[src/rtl/alu_pkg.sv]
// Shared definitions for the ALU output formatter: FSM encoding and BCD constants.
package alu_pkg;

    typedef enum logic [1:0] {
        OCIOSO   = 2'd0,
        CONVERTE = 2'd1,
        PRONTO   = 2'd2
    } estado_t;

    localparam logic [3:0] LIMIAR_BCD   = 4'd5;
    localparam logic [3:0] CORRECAO_BCD = 4'd3;

    localparam int unsigned NUM_DIGITOS = 3;
    localparam int unsigned LARGURA_BCD = 4 * NUM_DIGITOS;

endpackage

[src/rtl/formatador_resultado_corretor_bcd.sv]
// Double-dabble nibble correction: adds 3 to a BCD digit that is 5 or more.
module corretor_bcd
    import alu_pkg::*;
(
    input  logic [3:0] digito,
    output logic [3:0] corrigido_c
);

    // Correction applied before the shift so the doubled digit carries correctly.
    always_comb begin
        corrigido_c = digito;
        if (digito >= LIMIAR_BCD) begin
            corrigido_c = digito + CORRECAO_BCD;
        end
    end

endmodule

[src/rtl/formatador_resultado.sv]
// Converts a two's-complement ALU result to sign + magnitude and three BCD digits,
// with valid/ready handshakes on both sides.
module formatador_resultado
    import alu_pkg::*;
#(
    parameter int unsigned LARGURA = 5
) (
    input  logic               clk,
    input  logic               rst,
    input  logic               entrada_valida,
    output logic               entrada_pronta,
    input  logic [LARGURA-1:0] resultado,
    output logic               saida_valida,
    input  logic               saida_aceita,
    output logic               sinal,
    output logic [LARGURA-1:0] magnitude,
    output logic               zero,
    output logic [3:0]         centenas,
    output logic [3:0]         dezenas,
    output logic [3:0]         unidades
);

    localparam int unsigned LARGURA_REG  = LARGURA_BCD + LARGURA;
    localparam int unsigned LARGURA_CONT = $clog2(LARGURA + 1);

    estado_t estado;
    estado_t estado_next;

    logic [LARGURA_REG-1:0]  deslocador;
    logic [LARGURA_REG-1:0]  corrigido;
    logic [LARGURA_REG-1:0]  deslocado;
    logic [LARGURA_CONT-1:0] contador;

    logic               carregar;
    logic               passo;
    logic               concluir;
    logic               sinal_next;
    logic [LARGURA-1:0] magnitude_next;

    // One corrector per BCD digit sitting above the binary part of the shift register.
    for (genvar i = 0; i < NUM_DIGITOS; i++) begin : g_corretor
        corretor_bcd u_corretor (
            .digito      (deslocador[LARGURA + 4*i +: 4]),
            .corrigido_c (corrigido[LARGURA + 4*i +: 4])
        );
    end

    assign corrigido[LARGURA-1:0] = deslocador[LARGURA-1:0];
    assign deslocado              = {corrigido[LARGURA_REG-2:0], 1'b0};

    // Sign/magnitude of the incoming result; zero is never reported as negative.
    always_comb begin
        sinal_next     = resultado[LARGURA-1] && (resultado != '0);
        magnitude_next = resultado;
        if (sinal_next) begin
            magnitude_next = (~resultado) + LARGURA'(1);
        end
    end

    // Next-state and datapath strobes.
    always_comb begin
        estado_next = estado;
        carregar    = 1'b0;
        passo       = 1'b0;
        concluir    = 1'b0;
        case (estado)
            OCIOSO: begin
                if (entrada_valida) begin
                    carregar    = 1'b1;
                    estado_next = CONVERTE;
                end
            end
            CONVERTE: begin
                passo = 1'b1;
                if (contador == LARGURA_CONT'(1)) begin
                    concluir    = 1'b1;
                    estado_next = PRONTO;
                end
            end
            PRONTO: begin
                if (saida_aceita) begin
                    estado_next = OCIOSO;
                end
            end
            default: begin
                estado_next = OCIOSO;
            end
        endcase
    end

    // State register with registered handshake outputs decoded from the next state.
    always_ff @(posedge clk or posedge rst) begin
        if (rst) begin
            estado         <= OCIOSO;
            entrada_pronta <= 1'b1;
            saida_valida   <= 1'b0;
        end else begin
            estado         <= estado_next;
            entrada_pronta <= (estado_next == OCIOSO);
            saida_valida   <= (estado_next == PRONTO);
        end
    end

    // Capture, shift-and-add-3 iteration and final digit registration.
    always_ff @(posedge clk or posedge rst) begin
        if (rst) begin
            sinal      <= 1'b0;
            magnitude  <= '0;
            zero       <= 1'b0;
            centenas   <= 4'd0;
            dezenas    <= 4'd0;
            unidades   <= 4'd0;
            deslocador <= '0;
            contador   <= '0;
        end else if (carregar) begin
            sinal      <= sinal_next;
            magnitude  <= magnitude_next;
            deslocador <= {LARGURA_BCD'(0), magnitude_next};
            contador   <= LARGURA_CONT'(LARGURA);
        end else if (passo) begin
            deslocador <= deslocado;
            contador   <= contador - LARGURA_CONT'(1);
            if (concluir) begin
                centenas <= deslocado[LARGURA + 8 +: 4];
                dezenas  <= deslocado[LARGURA + 4 +: 4];
                unidades <= deslocado[LARGURA     +: 4];
                zero     <= (magnitude == '0);
            end
        end
    end

endmodule

[config.mk]
export PLATFORM = ihp-sg13g2
export DESIGN_NAME = formatador_resultado
export DESIGN_NICKNAME = d
export VERILOG_FILES = /design/src/rtl/alu_pkg.sv /design/src/rtl/formatador_resultado_corretor_bcd.sv /design/src/rtl/formatador_resultado.sv
export SDC_FILE = /design/constraint.sdc
export NUM_CORES = 1
export LEC_CHECK = 0
export ABC_AREA = 1
export BUFFER_PORTS_ARGS = -buffer_cell sg13g2_buf_4
export CAP_MARGIN = 30
export CORE_UTILIZATION = 54
export CTS_CLUSTER_SIZE = 6
export DETAILED_ROUTE_END_ITERATION = 7
export GPL_ROUTABILITY_DRIVEN = 0
export PLACE_DENSITY_LB_ADDON = 0.25
export SYNTH_ARGS = -nofsm -noshare
export SYNTH_HDL_FRONTEND = slang
export SYNTH_SLANG_ARGS = --single-unit
[constraint.sdc]
create_clock -name clk -period 2.1 [get_ports clk]
set_input_delay 0.42 -clock clk [delete_from_list [all_inputs] [get_ports clk]]
set_output_delay 0.42 -clock clk [all_outputs]
set_load 0.02 [all_outputs]
==> results.json <==
{
  "hold_viol_final": 0,
  "crit_fanout": 8,
  "place_inst": 247,
  "vias": 1389,
  "final_util_pct": 68.1,
  "fin_cells": 262,
  "cp-start-kind": "flop",
  "worstHoldEndpoint": "unidades[2]",
  "pwr_density_cell_mw_per_mm2": 718,
  "drv_fanout": 0,
  "skew_ns": 0.00336,
  "overflow": 0,
  "r2r_slack_ns": 0.98,
  "cp_num_buf_inv": 3,
  "post_drt_wl_per_cell_um": 19.8,
  "period_minus_slack_ns": 1.12,
  "clock_latency_ns": 0.22,
  "track_usage_pct": 5.85,
  "timing.rr.end": "contador[2]",
  "hp-start": "unidades[2]",
  "dieArea_mm2": 0.0133,
  "cts_tree": "built",
  "setup-violations-final": 0,
  "worst_pin_slew_ns": 0.228,
  "viasPerCell": 5.30,
  "rows": 20,
  "total_leakage_power_nw": 146,
  "critPathMaxStageDelay_ns": 0.21,
  "slew_headroom_pct": 90.9,
  "fin_tns_setup_ns": 0,
  "power.total_mw": 2.97,
  "syn_avg_cell_area_um2": 16.8,
  "cts_sinks": 42,
  "port_buffers": 29,
  "synth-seq-cells": 42,
  "critPathTopFamily": "buffers and inverters",
  "grt_pass1_vias": 1507,
  "final_nets": 267,
  "rsz0062_at_grt": "false",
  "drt_iter0_drc": 53,
  "grt_max_degree": 9,
  "cts_setup_buffers": 0,
  "cts.path.max_buffers": 2,
  "antenna_found_initial": 0,
  "multiInputGateArea_mm2": 0.00120,
  "drv_cap": 0,
  "final.period_utilization_pct": 53.4,
  "max_freq_mhz": 891,
  "netlist_area_mm2": 0.00350,
  "yosysWarnings": 1,
  "synthCells": 208,
  "crit_cells": 6,
  "cp_slowest_cell": "dfrbpq_1",
  "final-seq-area_mm2": 0.00206,
  "synth_cell_types": 25,
  "maxSlewViolCount": 0,
  "fillers": 302,
  "die_w_um": 115,
  "placeableCoreArea_mm2": 0.00606,
  "crit_type": "flop to flop",
  "min-delay-path-class": "flop to flop",
  "cts_buffers": 9,
  "totalWireLength_um": 5180,
  "status": "completed",
  "grt_first_pass_wirelength_um": 8780,
  "cts_root_buf": "buf_4",
  "hold_buffers": 0,
  "worstPathCellList": "inv_1, a21oi_2, inv_1, buf_1, o21ai_1, nand3b_1",
  "dp_worst_setup_slack_ns": 0.769,
  "syn_nets": 217,
  "io_pins": 30,
  "whs_path_depth": 2,
  "start_util_pct": 57.7,
  "final_antenna_net_count": 0,
  "final.setup.worst_slack_ns": 0.978,
  "num_tap_cells": 0,
  "vdd_drop_max_mv": 3.35,
  "dieHeight_um": 115,
  "timing.critical_path.mode_cell": "inv_1",
  "drc": 0,
  "clk_transition_reported_paths_ns": 0.04,
  "hpwl_um": 4060,
  "yosysSeqAreaShare_pct": 58.8,
  "drive_above_1_share_pct": 17.9,
  "h-tree-depth": 3,
  "endpoint_kind": "flop",
  "arrival_ns": 1.22,
  "synthToLayoutAreaGrowth_pct": 18.0,
  "antenna_cells": 0,
  "rr_worst_depth": 6,
  "cts-resized-gates": 0,
  "rr_startpoint": "estado[0]",
  "cp.required_ns": 2.20,
  "firstDrtPassIters": 4
}
## synthesized netlist by cell type
| master | instances | area (um^2) |
|---|---|---|
| a21oi_1 | 4 | 36.3 |
| a21oi_2 | 1 | 14.5 |
| a22oi_1 | 3 | 32.5 |
| buf_1 | 1 | 7.26 |
| buf_2 | 2 | 18.1 |
| buf_4 | 1 | 14.5 |
| buf_8 | 1 | 23.6 |
| dfrbpq_1 | 42 | 2060 |
| inv_1 | 29 | 158 |
| inv_2 | 2 | 14.5 |
| mux2_1 | 6 | 109 |
| mux2_2 | 1 | 20.0 |
| nand2_1 | 58 | 421 |
| nand2_2 | 3 | 32.7 |
| nand3_1 | 5 | 45.4 |
| nand3b_1 | 2 | 25.4 |
| nand4_1 | 1 | 10.9 |
| nor2_1 | 4 | 29.0 |
| nor2_2 | 1 | 10.9 |
| nor2b_1 | 3 | 27.2 |
| nor3_1 | 3 | 27.2 |
| nor3_2 | 1 | 16.3 |
| o21ai_1 | 26 | 236 |
| or2_1 | 1 | 9.07 |
| xnor2_1 | 7 | 102 |
## worst max path at each step
stage / from / to / slack, ns
floorplan: rst / centenas[0] / 0.74
global placement: entrada_valida / contador[2] / 0.79
detailed placement: entrada_valida / contador[2] / 0.77
CTS: estado[0] / contador[2] / 0.96
global route: estado[0] / contador[2] / 0.83
finish: estado[0] / contador[2] / 0.98
## flip-flops by register name (all words and copies together) (netlist names)
name,cells
estado,2
sinal,1
zero,1
unidades,4
centenas,4
entrada_pronta,1
magnitude,5
deslocador,17
contador,3
dezenas,4
## metrics by stage
| step | area [um^2] | hold WS, ns |
|---|---|---|
| 2_1_floorplan | 3500 | 0.277 |
| 3_3_place_gp | 3960 | 0.283 |
| 3_5_place_dp | 3960 | 0.287 |
| 4_1_cts | 4130 | 0.300 |
| 5_1_grt | 4130 | 0.310 |
| 6_report | 4130 | 0.298 |
## worst min-delay path: cells and delay by family (launching register included)
kind	cells	cell delay, ns
flops	1	0.19
simple gates	2	0.08
## where the power goes
| group | total (mW) | internal (mW) | switching [mW] |
|---|---|---|---|
| Sequential | 1.66 | 1.54 | 0.126 |
| Combinational | 0.959 | 0.419 | 0.540 |
| Clock | 0.341 | 0.166 | 0.175 |
| Total | 2.97 | 2.12 | 0.841 |
## final cells by class
cell class | count | area share (%)
Timing Repair Buffer | 44 | 12.8
Clock buffer | 9 | 3.16
Clock inverter | 6 | 0.791
Multi-Input combinational cell | 130 | 29.2
Sequential cell | 42 | 49.8
Inverter | 31 | 4.18
## cells in the final DEF, fill, tap and decap left out
cell,count
nand2_1,58
dfrbpq_1,42
buf_4,38
inv_1,35
o21ai_1,26
buf_1,15
xnor2_1,7
mux2_1,6
nand3_1,5
nor2_1,4
a21oi_1,4
nand2_2,3
nor3_1,3
nor2b_1,3
a22oi_1,3
nand3b_1,2
inv_2,2
nor3_2,1
a21oi_2,1
or2_1,1
nor2_2,1
nand4_1,1
mux2_2,1
## metal layers
metal   GRT usage, %  wire length [um]
Metal5             0                 0
Metal4             0                17
Metal3          9.51              2310
Metal2          14.5              2850
## cell families (layout without fill, tap and decap cells)
family	after synthesis	in the layout	share of synthesized area, %
AOI/OAI and AO/OA	34	34	9.13
xor gates and xnor gates	7	7	2.90
buffers and inverters	36	90	6.74
and+or+nand+nor	82	82	18.7
muxes	7	7	3.68
DFF	42	42	58.8
Power figures use the tool's default switching activity.
